**config.mk**
```make
export PLATFORM = asap7
export DESIGN_NAME = iob_pwm_sched
export DESIGN_NICKNAME = d
export VERILOG_FILES = /design/src/rtl/iob_pwm_sched_pkg.sv /design/src/rtl/iob_pwm_sched_ch.sv /design/src/rtl/iob_pwm_sched.sv
export SDC_FILE = /design/constraint.sdc
export NUM_CORES = 1
export LEC_CHECK = 0
export BUFFER_PORTS_ARGS = -buffer_cell BUFx2_ASAP7_75t_R
export CORE_ASPECT_RATIO = 1.4
export CORE_MARGIN = 1.5
export CORE_UTILIZATION = 55
export CORNER = TC
export CTS_CLUSTER_DIAMETER = 40
export DETAILED_ROUTE_END_ITERATION = 7
export PLACE_DENSITY = 0.72
export SYNTH_ARGS = -nofsm -noshare
export SYNTH_HDL_FRONTEND = slang
export SYNTH_SLANG_ARGS = --single-unit
```
**constraint.sdc**
```tcl
# times in ps, capacitances in fF
create_clock -name clk -period 1604 [get_ports clk]
set_input_delay 320.8 -clock clk [delete_from_list [all_inputs] [get_ports clk]]
set_output_delay 320.8 -clock clk [all_outputs]
set_load 3 [all_outputs]
```
**src/rtl/iob_pwm_sched_pkg.sv**
```systemverilog
// iob_pwm_sched_pkg: FSM encoding and timing constants shared by the PWM scheduler
package iob_pwm_sched_pkg;
    typedef enum logic [1:0] {
        ST_IDLE  = 2'd0,
        ST_ISSUE = 2'd1,
        ST_DRAIN = 2'd2
    } state_e;
    localparam int MIN_PERIOD_EXTRA = 2;
    localparam int ROM_LAT = 1;
    function automatic int min_period(input int n_ch);
        return n_ch + MIN_PERIOD_EXTRA;
    endfunction
endpackage

```
**src/rtl/iob_pwm_sched_ch.sv**
```systemverilog
// iob_pwm_ch: per-channel shadow/active duty pair and registered PWM compare
module iob_pwm_ch #(
    parameter int CNT_W = 16
) (
    input  logic             clk,
    input  logic             rst,
    input  logic             en,
    input  logic             load,
    input  logic             cap,
    input  logic [CNT_W-1:0] cap_val,
    input  logic [CNT_W-1:0] cnt,
    output logic             pwm
);
    logic [CNT_W-1:0] shadow_q, shadow_d, duty_q, duty_d;
    logic             pwm_q, pwm_d;
    // shadow captures fetched duty, active duty swaps in at the boundary, output compares carrier
    always_comb begin
        shadow_d = cap ? cap_val : shadow_q;
        duty_d   = load ? shadow_q : (en ? duty_q : '0);
        pwm_d    = en && (cnt < duty_q);
    end
    // channel registers
    always_ff @(posedge clk) begin
        if (rst) begin
            shadow_q <= '0;
            duty_q   <= '0;
            pwm_q    <= 1'b0;
        end else begin
            shadow_q <= shadow_d;
            duty_q   <= duty_d;
            pwm_q    <= pwm_d;
        end
    end
    assign pwm = pwm_q;
endmodule

```
**src/rtl/iob_pwm_sched.sv**
```systemverilog
// iob_pwm_sched: time-shares one waveform ROM across N_CH PWM channels on a common carrier
module iob_pwm_sched
    import iob_pwm_sched_pkg::*;
#(
    parameter int N_CH       = 4,
    parameter int ROM_ADDR_W = 7,
    parameter int ROM_DATA_W = 16,
    parameter int CNT_W      = 16
) (
    input  logic                       clk,
    input  logic                       rst,
    input  logic                       en,
    input  logic [CNT_W-1:0]           period,
    input  logic [N_CH*ROM_ADDR_W-1:0] step,
    output logic                       rom_en,
    output logic [ROM_ADDR_W-1:0]      rom_addr,
    input  logic [ROM_DATA_W-1:0]      rom_rdata,
    output logic [N_CH-1:0]            pwm_out,
    output logic                       busy
);
    localparam int CH_W = (N_CH > 1) ? $clog2(N_CH) : 1;
    localparam logic [CNT_W-1:0] P_MIN = CNT_W'(min_period(N_CH));

    state_e                        state_q, state_d;
    logic [CH_W-1:0]               ch_q, ch_d, cap_idx;
    logic [CNT_W-1:0]              cnt_q, cnt_d, period_q, period_d, p_eff, cap_val;
    logic [ROM_ADDR_W-1:0]         phase_q [N_CH];
    logic [ROM_ADDR_W-1:0]         phase_d [N_CH];
    logic [ROM_DATA_W+CNT_W-1:0]   prod;
    logic                          boundary, cap_any;

    assign p_eff    = (period < P_MIN) ? P_MIN : period;
    assign boundary = en && (cnt_q == period_q - CNT_W'(1));

    // carrier counter, period latch and fetch sequencer
    always_comb begin
        cnt_d    = (!en || boundary) ? '0 : cnt_q + CNT_W'(1);
        period_d = (!en || boundary) ? p_eff : period_q;
        state_d  = state_q;
        ch_d     = ch_q;
        if (state_q == ST_ISSUE) begin
            ch_d = ch_q + CH_W'(1);
            if (ch_q == CH_W'(N_CH - 1))
                state_d = ST_DRAIN;
        end else if (state_q == ST_DRAIN) begin
            state_d = ST_IDLE;
        end
        if (boundary) begin
            state_d = ST_ISSUE;
            ch_d    = '0;
        end
        if (!en)
            state_d = ST_IDLE;
    end

    // advance the phase of the channel being issued this cycle
    always_comb begin
        for (int i = 0; i < N_CH; i++)
            phase_d[i] = (state_q == ST_ISSUE && ch_q == CH_W'(i))
                       ? phase_q[i] + step[i*ROM_ADDR_W +: ROM_ADDR_W] : phase_q[i];
    end

    // sequencer, carrier and phase registers
    always_ff @(posedge clk) begin
        if (rst) begin
            state_q  <= ST_IDLE;
            ch_q     <= '0;
            cnt_q    <= '0;
            period_q <= P_MIN;
            phase_q  <= '{default: '0};
        end else begin
            state_q  <= state_d;
            ch_q     <= ch_d;
            cnt_q    <= cnt_d;
            period_q <= period_d;
            phase_q  <= phase_d;
        end
    end

    assign rom_en   = state_q == ST_ISSUE;
    assign rom_addr = rom_en ? phase_q[ch_q] : '0;
    assign busy     = state_q != ST_IDLE;

    // data returns one cycle after its read, so the capture trails the issue index
    assign cap_any = (state_q == ST_ISSUE && ch_q != '0) || state_q == ST_DRAIN;
    assign cap_idx = (state_q == ST_DRAIN) ? CH_W'(N_CH - ROM_LAT) : ch_q - CH_W'(ROM_LAT);
    assign prod    = {{CNT_W{1'b0}}, rom_rdata} * {{ROM_DATA_W{1'b0}}, period_q};
    assign cap_val = CNT_W'(prod >> ROM_DATA_W);

    for (genvar i = 0; i < N_CH; i++) begin : g_ch
        iob_pwm_ch #(.CNT_W(CNT_W)) u_ch (
            .clk     (clk),
            .rst     (rst),
            .en      (en),
            .load    (boundary),
            .cap     (cap_any && cap_idx == CH_W'(i)),
            .cap_val (cap_val),
            .cnt     (cnt_q),
            .pwm     (pwm_out[i])
        );
    end
endmodule

```
==> impl_metrics.json, run 1 <==
{
  "status": "complete, no violations",
  "numPortBuffers": 75,
  "clkPwrFrac_pct": 18.6,
  "numClockSinks": 196,
  "totalWireLength_um": 5196,
  "htree_levels": 4,
  "final-seq-area_um2": 57.15,
  "core-area_um2": 463.2,
  "grt_setup_unrepaired": "false",
  "slew_viol_final": 0,
  "period_minus_slack_ps": 1055,
  "crit_fanout": 19,
  "path_cells": "BUFx2 > AND2x2 > FAx1 > INVx1 > FAx1 > INVx1 > FAx1 > INVx1 > FAx1 > INVx1 > FAx1 > INVx1 > FAx1 > OR2x2 > MAJx2 > AND3x1 > AO21x1 > AO22x1 > AOI211x1 > OA211x2 > OR2x2 > XNOR2x2 > OA211x2",
  "worst_pin_slew_ps": 315.0,
  "slowest_delay_ps": 81,
  "synth-async-reset-ratio_pct": 0,
  "grt_max_degree": 96,
  "fin_crit_sh_pct": 65.80,
  "clk_latency_ps": 82,
  "gp_congestion": 0.5888,
  "critPathLaunchType": "input pin",
  "ys_seq_area_share_pct": 22.20,
  "synthXorXnorAreaFrac_pct": 8.229,
  "peakVddDrop_mv": 2.287,
  "critPathSlowestCell": "FAx1",
  "synth_comb_area_leader": "simple AND/OR/NAND/NOR gates",
  "hold_slack_ps": 46.38,
  "die_area_um2": 608.7,
  "grtUsageTotal_pct": 10.37,
  "crit_buf_inv": 6,
  "multi_input_area_um2": 170.8,
  "sequentialPowerShare_pct": 17.5,
  "ys_types": 45,
  "synth_nets": 2404,
  "placementRows": 94,
  "dr.pass1.iters": 5,
  "timing.fmax_mhz": 947.4,
  "p_leak_nw": 234.1,
  "place_hpwl_um": 4098,
  "hold_buffers": 0,
  "critPathKind": "input pin to flip-flop",
  "yosys_warnings": 1,
  "synth_compound_area_share_pct": 18.09,
  "grt_overflow": 0,
  "netSwitchingFraction_pct": 43.23,
  "synthAdderAreaFrac_pct": 18.27,
  "route.vias.total": 17212,
  "grt_first_pass_wirelength_um": 8323,
  "ctsResizeCount": 0,
  "relSlewSlack_pct": 1.569,
  "end_kind": "flip-flop",
  "initialDrtViolationCount": 442,
  "cellPowerDensity_nw_per_um2": 3180,
  "clock_path_buffers": 2,
  "finalSetupTns_ps": 0,
  "drive_above_1_share_pct": 36.08,
  "syn_avg_cell_area_um2": 0.1206,
  "clk_pin_slew_ps": 15,
  "cts_post_setup_buffers_inserted": 0,
  "drv_cap": 0,
  "fp.dieH_um": 28.60,
  "syn_inst": 2135,
  "io_pins": 76,
  "cts_inserted_buffers": 17,
  "cpMostUsedCell": "FAx1",
  "ys.flop_type": "DFFHQNx1",
  "yosys.area_share.simple_pct": 21.77,
  "synth_top_cells_by_area": "DFFHQNx1 22%, FAx1 16%, AND2x2 8.6%",
  "wl_m4_um": 417,
  "final_nets": 2390,
  "wl_per_cell_um": 2.238,
  "hold_path_class": "flip-flop to flip-flop",
  "synth_top_cell_area_share_pct": 22.20,
  "combPwrFrac_pct": 64.0,
  "finalSetupViolations": 0,
  "critPathTopFamily": "adder cells",
  "power_switching_w": 0.0003682,
  "cp.arrival_ps": 1121,
  "yosys.area.top_type": "DFFHQNx1",
  "initial_core_util_pct": 55.57,
  "cts_tree": "built",
  "antenna_cells": 0,
  "yosys_register_bits": 196,
  "fill_cells": 2436,
  "grt_pass1_vias": 16611,
  "root_buffer": "BUFx8",
  "vias_per_cell": 7.413,
  "synthesis.area_um2": 257.4,
  "p_int_w": 0.0004833,
  "wl_m2_um": 1701,
  "die_w_um": 21.28,
  "cp.required_ps": 1670,
  "drc": 0,
  "hold_viol": 0,
  "wl_m3_um": 2902,
  "fin_worst_skew_ps": 8.757,
  "syn2layout_area_growth_pct": 4.061,
  "antenna_left": 0
}
==> cell usage after synthesis, types with 19 or more instances <==
library cell    n
BUFx2          98
OR3x1          46
MAJx2          38
AO21x1         59
AND2x2        254
OR2x2          47
INVx1         438
DFFHQNx1      196
NAND2x1       146
AO22x1         19
OA211x2       131
XOR2x2         54
FAx1          206
NOR2x1         56
XNOR2x2        77
AND3x1         50
OAI22x1        69
OA21x2         34
==> placed cells by master (no fill, tap or decap), drive strengths merged, types with 34 or more instances in the layout <==
cell type  Yosys  layout
NAND2        146     146
OR3           46      46
AND3          50      50
NOR2          56      56
BUF          116     103
OAI22         69      69
OA211        131     131
INV          438     444
MAJ           38      38
DFFHQN       196     196
XOR2          54      54
AO21          59      59
OR2           47      47
AND2         257     257
OA21          34      34
FA           206     206
XNOR2         78      78
==> flip-flops by register name, summed over array words and instances, names as in the netlist <==
signal and flops:
g_ch.u_ch.shadow_q 64, ch_q 2, state_q 2, cnt_q 16, g_ch.u_ch.pwm 4, g_ch.u_ch.duty_q 64, period_q 16, phase_q 28
==> power groups by stage <==
| stage | clock, W | combinational [W] | sequential, W |
|---|---|---|---|
| after floorplan | 0 | 0.000484 | 0.000152 |
| after global placement | 0 | 0.000542 | 0.000153 |
| after detailed placement | 0 | 0.000547 | 0.000153 |
| after CTS | 0.000159 | 0.000547 | 0.000149 |
| after global routing | 0.000162 | 0.000571 | 0.000149 |
| final | 0.000158 | 0.000545 | 0.000149 |
==> per-layer routing <==
| metal | share of wire, % | global-route usage (%) |
|---|---|---|
| M7 | 0 | 0 |
| M6 | 0 | 0 |
| M5 | 3.4 | 2.623 |
| M4 | 8.0 | 1.532 |
| M3 | 56 | 24.24 |
| M2 | 33 | 21.41 |
==> worst register-to-register path, stage delays in order (launching register included) <==
cell      delay, ps
DFFHQNx1         94
INVx1            83
AND2x2           61
FAx1             41
INVx1            19
FAx1             40
INVx1            18
FAx1             53
INVx1            20
FAx1             45
INVx1            21
FAx1             42
INVx1            19
FAx1             81
OR2x2            42
MAJx2            30
AND3x1           20
AO21x1           22
AO22x1           31
AOI211x1         34
OA211x2          41
OR2x2            21
XNOR2x2          39
OA211x2          33
==> cell type report <==
cell class / count / area share [%]
clock inverters: 12 / 0.9851
well taps: 188 / 2.046
flip-flops and latches: 196 / 21.34
inverters: 438 / 7.157
clock buffers: 20 / 2.384
multi-input cells: 1385 / 63.77
repair buffers: 83 / 2.324
==> kinds of logic (layout without fill, tap and decap cells) <==
family | Yosys count | in the layout
simple gates | 626 | 626
buf+inv | 554 | 553
compound gates | 383 | 383
fa+ha+maj | 244 | 244
flops | 196 | 196
xor+xnor | 132 | 132
==> final timing paths <==
path | from | end | slack, ps | depth (start not counted)
max | rom_rdata[14] | g_ch[3].u_ch.shadow_q[11] | 549 | 23
min reg2reg | g_ch[3].u_ch.shadow_q[9] | g_ch[3].u_ch.duty_q[9] | 46 | 1
min | g_ch[3].u_ch.shadow_q[9] | g_ch[3].u_ch.duty_q[9] | 46 | 1
max reg2reg | period_q[5] | g_ch[3].u_ch.shadow_q[11] | 645 | 23
==> stage by stage <==
| stage | std cells | worst slack [ps] | power [W] | area (um2) | utilization, % |
|---|---|---|---|---|---|
| final | 2322 | 548.5 | 0.0008518 | 267.9 | 57.83 |
| after global routing | 2322 | 504.9 | 0.0008814 | 267.9 | 57.83 |
| after CTS | 2322 | 548.6 | 0.0008551 | 267.9 | 57.83 |
| after detailed placement | 2290 | 473.5 | 0.0007005 | 258.9 | 55.88 |
| after global placement | 2290 | 489.0 | 0.0006949 | 258.9 | 55.88 |
| after floorplan | 2135 | 513.1 | 0.0006361 | 257.4 | - |
Note: power is estimated with default switching activity, not from simulation.
==> run 2, diff against run 1 <==
--- a/config.mk
+++ b/config.mk
@@ -5,6 +5,7 @@
 export SDC_FILE = /design/constraint.sdc
 export NUM_CORES = 1
 export LEC_CHECK = 0
+export ABC_AREA = 1
 export BUFFER_PORTS_ARGS = -buffer_cell BUFx2_ASAP7_75t_R
 export CORE_ASPECT_RATIO = 1.4
 export CORE_MARGIN = 1.5
@@ -12,7 +13,7 @@
 export CORNER = TC
 export CTS_CLUSTER_DIAMETER = 40
 export DETAILED_ROUTE_END_ITERATION = 7
-export PLACE_DENSITY = 0.72
+export PLACE_DENSITY = 0.75
 export SYNTH_ARGS = -nofsm -noshare
 export SYNTH_HDL_FRONTEND = slang
 export SYNTH_SLANG_ARGS = --single-unit
==> constraint.sdc (replaced) <==
# times in ps, capacitances in fF
create_clock -name clk -period 940 [get_ports clk]
set_input_delay 188 -clock clk [delete_from_list [all_inputs] [get_ports clk]]
set_output_delay 188 -clock clk [all_outputs]
set_load 3 [all_outputs]
==> impl_metrics.json, run 2 <==
{
  "crit_fanout": 8,
  "synthMostInstantiatedCell": "INVx1",
  "die_w_um": 21.93,
  "syn2layout_area_growth_pct": 5.852,
  "clk_pin_slew_ps": 14,
  "top_layer": "M5",
  "route.vias.total": 18168,
  "synth-async-reset-ratio_pct": 0,
  "grt_pass1_vias": 18036,
  "cellPowerDensity_nw_per_um2": 5267,
  "mostFrequentLayoutCell": "INVx1",
  "hold_path_class": "flip-flop to flip-flop",
  "ys.flop_type": "DFFHQNx1",
  "yosys_register_bits": 196,
  "hold_viol": 0,
  "clk_latency_ps": 82,
  "ys_types": 45,
  "synth_top_cell_area_share_pct": 20.70,
  "syn_avg_cell_area_um2": 0.1158,
  "cts_post_setup_buffers_inserted": 0,
  "antenna_left": 0,
  "grt_max_degree": 84,
  "place_ws_ps": -15.32,
  "syn_inst": 2383,
  "place_hpwl_um": 4628,
  "critPathSlowestCell": "FAx1",
  "htree_levels": 4,
  "p_leak_nw": 242.7,
  "synth_top_cells_by_area": "DFFHQNx1 21%, FAx1 15%, NOR2x1 13%",
  "grt_overflow": 0,
  "root_buffer": "BUFx8",
  "cpMostUsedCell": "INVx1",
  "hold_buffers": 0,
  "finalSetupViolations": 0,
  "wl_m3_um": 3231,
  "placementRows": 97,
  "wl_per_cell_um": 2.096,
  "path_cells": "BUFx2 > INVx1 > BUFx3 > NOR2x1 > FAx1 > INVx1 > FAx1 > INVx1 > FAx1 > INVx1 > FAx1 > INVx1 > FAx1 > INVx1 > FAx1 > XOR2x2 > AND2x2 > AND2x2 > AND3x1 > INVx1 > AOI21x1 > OAI21x1 > NAND2x1 > AOI21x1",
  "die_area_um2": 647.2,
  "slew_viol_final": 0,
  "grt_first_pass_wirelength_um": 8984,
  "cp.arrival_ps": 950,
  "peakVddDrop_mv": 4.306,
  "dr.pass1.iters": 4,
  "crit_buf_inv": 9,
  "gp_congestion": 0.5836,
  "ctsResizeCount": 0,
  "clock_path_buffers": 2,
  "status": "complete, no violations",
  "fp.dieH_um": 29.51,
  "slowest_delay_ps": 76,
  "yosys.area.top_type": "DFFHQNx1",
  "cts_tree": "built",
  "numPortBuffers": 75,
  "antenna_cells": 0,
  "totalWireLength_um": 5509,
  "reg.largest.list": "g_ch.u_ch.duty_q (64), g_ch.u_ch.shadow_q (64), phase_q (28)",
  "ys_seq_area_share_pct": 20.70,
  "core-area_um2": 495.0,
  "initialDrtViolationCount": 324,
  "critPathLaunchType": "input pin",
  "wl_m2_um": 1734,
  "worst_pin_slew_ps": 256.3,
  "instances_no_fill": 2628,
  "drive_above_1_share_pct": 19.43,
  "layout_setup_ws_ps": 52.80,
  "yosys_warnings": 1,
  "dpl.cell_count": 2597,
  "vias_per_cell": 6.913,
  "initial_core_util_pct": 55.77,
  "period_minus_slack_ps": 887.2,
  "fin_crit_sh_pct": 94.38,
  "fin_total_pwr_w": 0.001539,
  "timing.fmax_mhz": 1127,
  "drc": 0,
  "io_pins": 76,
  "critPathTopFamily": "adder cells",
  "critPathKind": "input pin to flip-flop",
  "numClockSinks": 196,
  "synth_nets": 2652,
  "final_nets": 2691,
  "fin_util_pct": 59.03,
  "grtUsageTotal_pct": 10.66,
  "synth_common_cells": "480 x INVx1, 412 x NOR2x1, 206 x FAx1",
  "end_kind": "flip-flop",
  "cp.required_ps": 1003,
  "synthesis.area_um2": 276.1,
  "layout_common_cells": "480 x INVx1, 412 x NOR2x1, 206 x FAx1, 196 x DFFHQNx1, 159 x NAND2x1",
  "drv_cap": 0,
  "wl_m4_um": 374,
  "cts_inserted_buffers": 17,
  "grt_setup_unrepaired": "false",
  "fin_worst_skew_ps": 8.286,
  "relSlewSlack_pct": 19.90
}
run 2: cell types whose count changed after synthesis, moves of 37 or more:
cell,before,now
XOR2x2,54,119
OA211x2,131,12
INVx1,438,480
AND2x2,254,66
OAI21x1,18,120
XNOR2x2,77,19
OAI22x1,69,11
OR2x2,47,10
NOR2x1,56,412
AO21x1,59,137
AOI21x1,16,118
run 2: cells by family after synthesis:
family,synth area share [%]
XOR/XNOR,8.144
adder cells (fa/ha/maj),15.47
AND/OR/NAND/NOR,25.43
AO/OA/AOI/OAI,19.27
flip-flops,20.70
buffers and inverters,10.98
run 2: layout make-up:
cell class              instances  area [um2]
fillers                      2597       202.8
multi-input cells            1588       188.6
flip-flops and latches        196       57.15
inverters                     483       21.21
repair buffers                136       11.77
clock buffers                  21       6.138
well taps                     194       5.657
clock inverters                10       1.677
run 2: per-stage QoR:
step	area, um2	TNS (ps)	hold slack, ps
5_1_grt	292.2	0	53.18
3_5_place_dp	284.4	-268.5	52.25
2_1_floorplan	276.1	0	49.60
4_1_cts	292.2	0	52.23
3_3_place_gp	284.4	-7.021	51.17
6_report	292.2	0	51.58
run 2: worst paths after layout:
| path | from | to | slack [ps] | depth (start not counted) |
|---|---|---|---|---|
| setup / recovery | rom_rdata[12] | g_ch[2].u_ch.shadow_q[11] | 53 | 24 |
| hold / removal | g_ch[1].u_ch.duty_q[14] | g_ch[1].u_ch.duty_q[14] | 52 | 1 |
| setup reg to reg | period_q[10] | g_ch[1].u_ch.shadow_q[13] | 74 | 20 |
| hold reg to reg | g_ch[1].u_ch.duty_q[14] | g_ch[1].u_ch.duty_q[14] | 52 | 1 |
run 2: worst reg2reg max path, delay by kind of cell (launching register included):
kind	cells	stage delay, ps
simple gates	4	134
compound gates	5	103
fa+ha+maj	5	297
buf+inv	4	128
flops	1	98
xor+xnor	2	87
run 2: per-layer routing:
metal,up-vias,GRT usage [%]
M4,118,1.689
M7,-,0
M1,6894,-
M5,0,2.566
M2,10280,20.92
M3,876,25.80
M6,0,0
run 2: power by group:
group | internal, W | leakage [nW] | switching, W
sequential | 0.000250 | 43.0 | 0.00000646
clock | 0.000145 | 11.0 | 0.000108
combinational | 0.000419 | 189 | 0.000610
==> run 3, diff against run 2 <==
--- a/config.mk
+++ b/config.mk
@@ -5,7 +5,6 @@
 export SDC_FILE = /design/constraint.sdc
 export NUM_CORES = 1
 export LEC_CHECK = 0
-export ABC_AREA = 1
 export BUFFER_PORTS_ARGS = -buffer_cell BUFx2_ASAP7_75t_R
 export CORE_ASPECT_RATIO = 1.4
 export CORE_MARGIN = 1.5
==> impl_metrics.json, run 3 (synthesis results as in run 1) <==
{
  "root_buffer": "BUFx8",
  "cp.arrival_ps": 964,
  "die_area_um2": 608.7,
  "fin_crit_sh_pct": 95.77,
  "drive_above_1_share_pct": 38.45,
  "critPathKind": "input pin to flip-flop",
  "finalSetupTns_ps": 0,
  "cellPowerDensity_nw_per_um2": 5701,
  "initialDrtViolationCount": 411,
  "relSlewSlack_pct": 16.65,
  "core-area_um2": 463.2,
  "gp_congestion": 0.5934,
  "syn2layout_area_growth_pct": 6.865,
  "critPathLaunchType": "input pin",
  "placementRows": 94,
  "p_leak_nw": 245.8,
  "route.vias.total": 17483,
  "wl_per_cell_um": 2.229,
  "cp.required_ps": 1004,
  "cts_post_setup_buffers_inserted": 0,
  "antenna_left": 0,
  "grt_first_pass_wirelength_um": 8625,
  "fin_util_pct": 59.39,
  "clk_latency_ps": 85,
  "clock_path_buffers": 2,
  "initial_core_util_pct": 55.57,
  "cts_inserted_buffers": 17,
  "reg.largest.list": "g_ch.u_ch.duty_q (64), g_ch.u_ch.shadow_q (64), phase_q (28)",
  "whs_path_depth": 1,
  "ctsResizeCount": 0,
  "period_minus_slack_ps": 900.3,
  "reg2reg_depth": 23,
  "numClockSinks": 196,
  "numPortBuffers": 75,
  "final_nets": 2473,
  "fin_worst_skew_ps": 11.30,
  "antenna_cells": 0,
  "place_hpwl_um": 4313,
  "grtUsageTotal_pct": 10.80,
  "place_ws_ps": -30.82,
  "totalWireLength_um": 5359,
  "hold_buffers": 0,
  "dr.pass1.iters": 4,
  "grt_pass1_vias": 17089,
  "grt_overflow": 0,
  "clk_pin_slew_ps": 17,
  "top_layer": "M5",
  "crit_fanout": 21,
  "io_pins": 76,
  "post_dp_cell_area_um2": 266.5,
  "grt_max_degree": 96,
  "wl_m2_um": 1701,
  "design_area_um2": 275.1,
  "slew_viol_final": 0,
  "mostFrequentLayoutCell": "INVx1",
  "end_kind": "flip-flop",
  "grt_setup_unrepaired": "false",
  "hold_viol": 0,
  "worst_pin_slew_ps": 266.7,
  "wl_m4_um": 415,
  "r2r_setup_slack_ps": 45,
  "finalSetupViolations": 0,
  "fill_cells": 2386,
  "die_w_um": 21.28,
  "hold_slack_ps": 44.17,
  "status": "complete, no violations",
  "layout_common_cells": "437 x INVx1, 254 x AND2x2, 206 x FAx1, 196 x DFFHQNx1, 146 x NAND2x1",
  "cts_tree": "built",
  "hold_path_class": "flip-flop to flip-flop",
  "drv_cap": 0,
  "vias_per_cell": 7.272,
  "htree_levels": 4,
  "wl_m3_um": 3075,
  "drc": 0,
  "timing.fmax_mhz": 1111,
  "layout_setup_ws_ps": 39.74,
  "peakVddDrop_mv": 4.820,
  "fp.dieH_um": 28.60
}
-- run 3: cell count changes in the layout (fill, tap and decap cells not counted), moves of 77 or more --
cell,before,now
AOI21x1,118,16
AND2x2,66,254
NOR2x1,412,56
OAI21x1,120,18
AO21x1,136,59
OA211x2,12,131
-- run 3: layout make-up --
type | count | area, um2 | share of cell area [%]
clock buffer | 27 | 7.932 | 2.883
inverter | 438 | 19.17 | 6.969
sequential | 196 | 57.15 | 20.78
clock inverter | 4 | 0.6415 | 0.2332
multi-input combinational | 1385 | 170.8 | 62.09
timing repair buffer | 166 | 13.89 | 5.051
tap | 188 | 5.482 | 1.993
-- run 3: worst max-delay path: stages --
cell      delay (ps)
BUFx2             43
AND2x2            37
FAx1              40
INVx1             18
FAx1              41
INVx1             18
FAx1              43
INVx1             21
FAx1              44
INVx1             20
FAx1              43
INVx1             19
FAx1              74
OR2x2             37
MAJx2             29
AND3x1            19
AO21x1            21
AO22x1            31
AOI211x1          36
OA211x2           41
OR2x2             22
XNOR2x2           38
OA211x2           32
-- run 3: metal layers --
metal	track usage, %	vias up
M4	1.374	145
M7	0	-
M1	-	6434
M6	0	0
M2	22.08	9948
M3	25.73	956
M5	2.525	0
-- run 3: through the flow --
step / std cells / total power, W
finish: 2404 / 0.001568
global placement: 2373 / 0.001282
global route: 2404 / 0.001625
floorplan: 2135 / 0.001085
CTS: 2404 / 0.001575
detailed placement: 2373 / 0.001295
-- run 3: worst paths after layout --
path,from,endpoint
hold reg to reg,g_ch[3].u_ch.shadow_q[5],g_ch[3].u_ch.duty_q[5]
setup reg to reg,period_q[1],g_ch[0].u_ch.shadow_q[11]
hold / removal,g_ch[3].u_ch.shadow_q[5],g_ch[3].u_ch.duty_q[5]
setup / recovery,rom_rdata[0],g_ch[0].u_ch.shadow_q[11]
-- run 3: where the power goes --
part | switching (W) | internal (W) | total [W]
Sequential | 0.00000125 | 0.000250 | 0.000251
Clock | 0.000103 | 0.000183 | 0.000286
Combinational | 0.000536 | 0.000495 | 0.00103
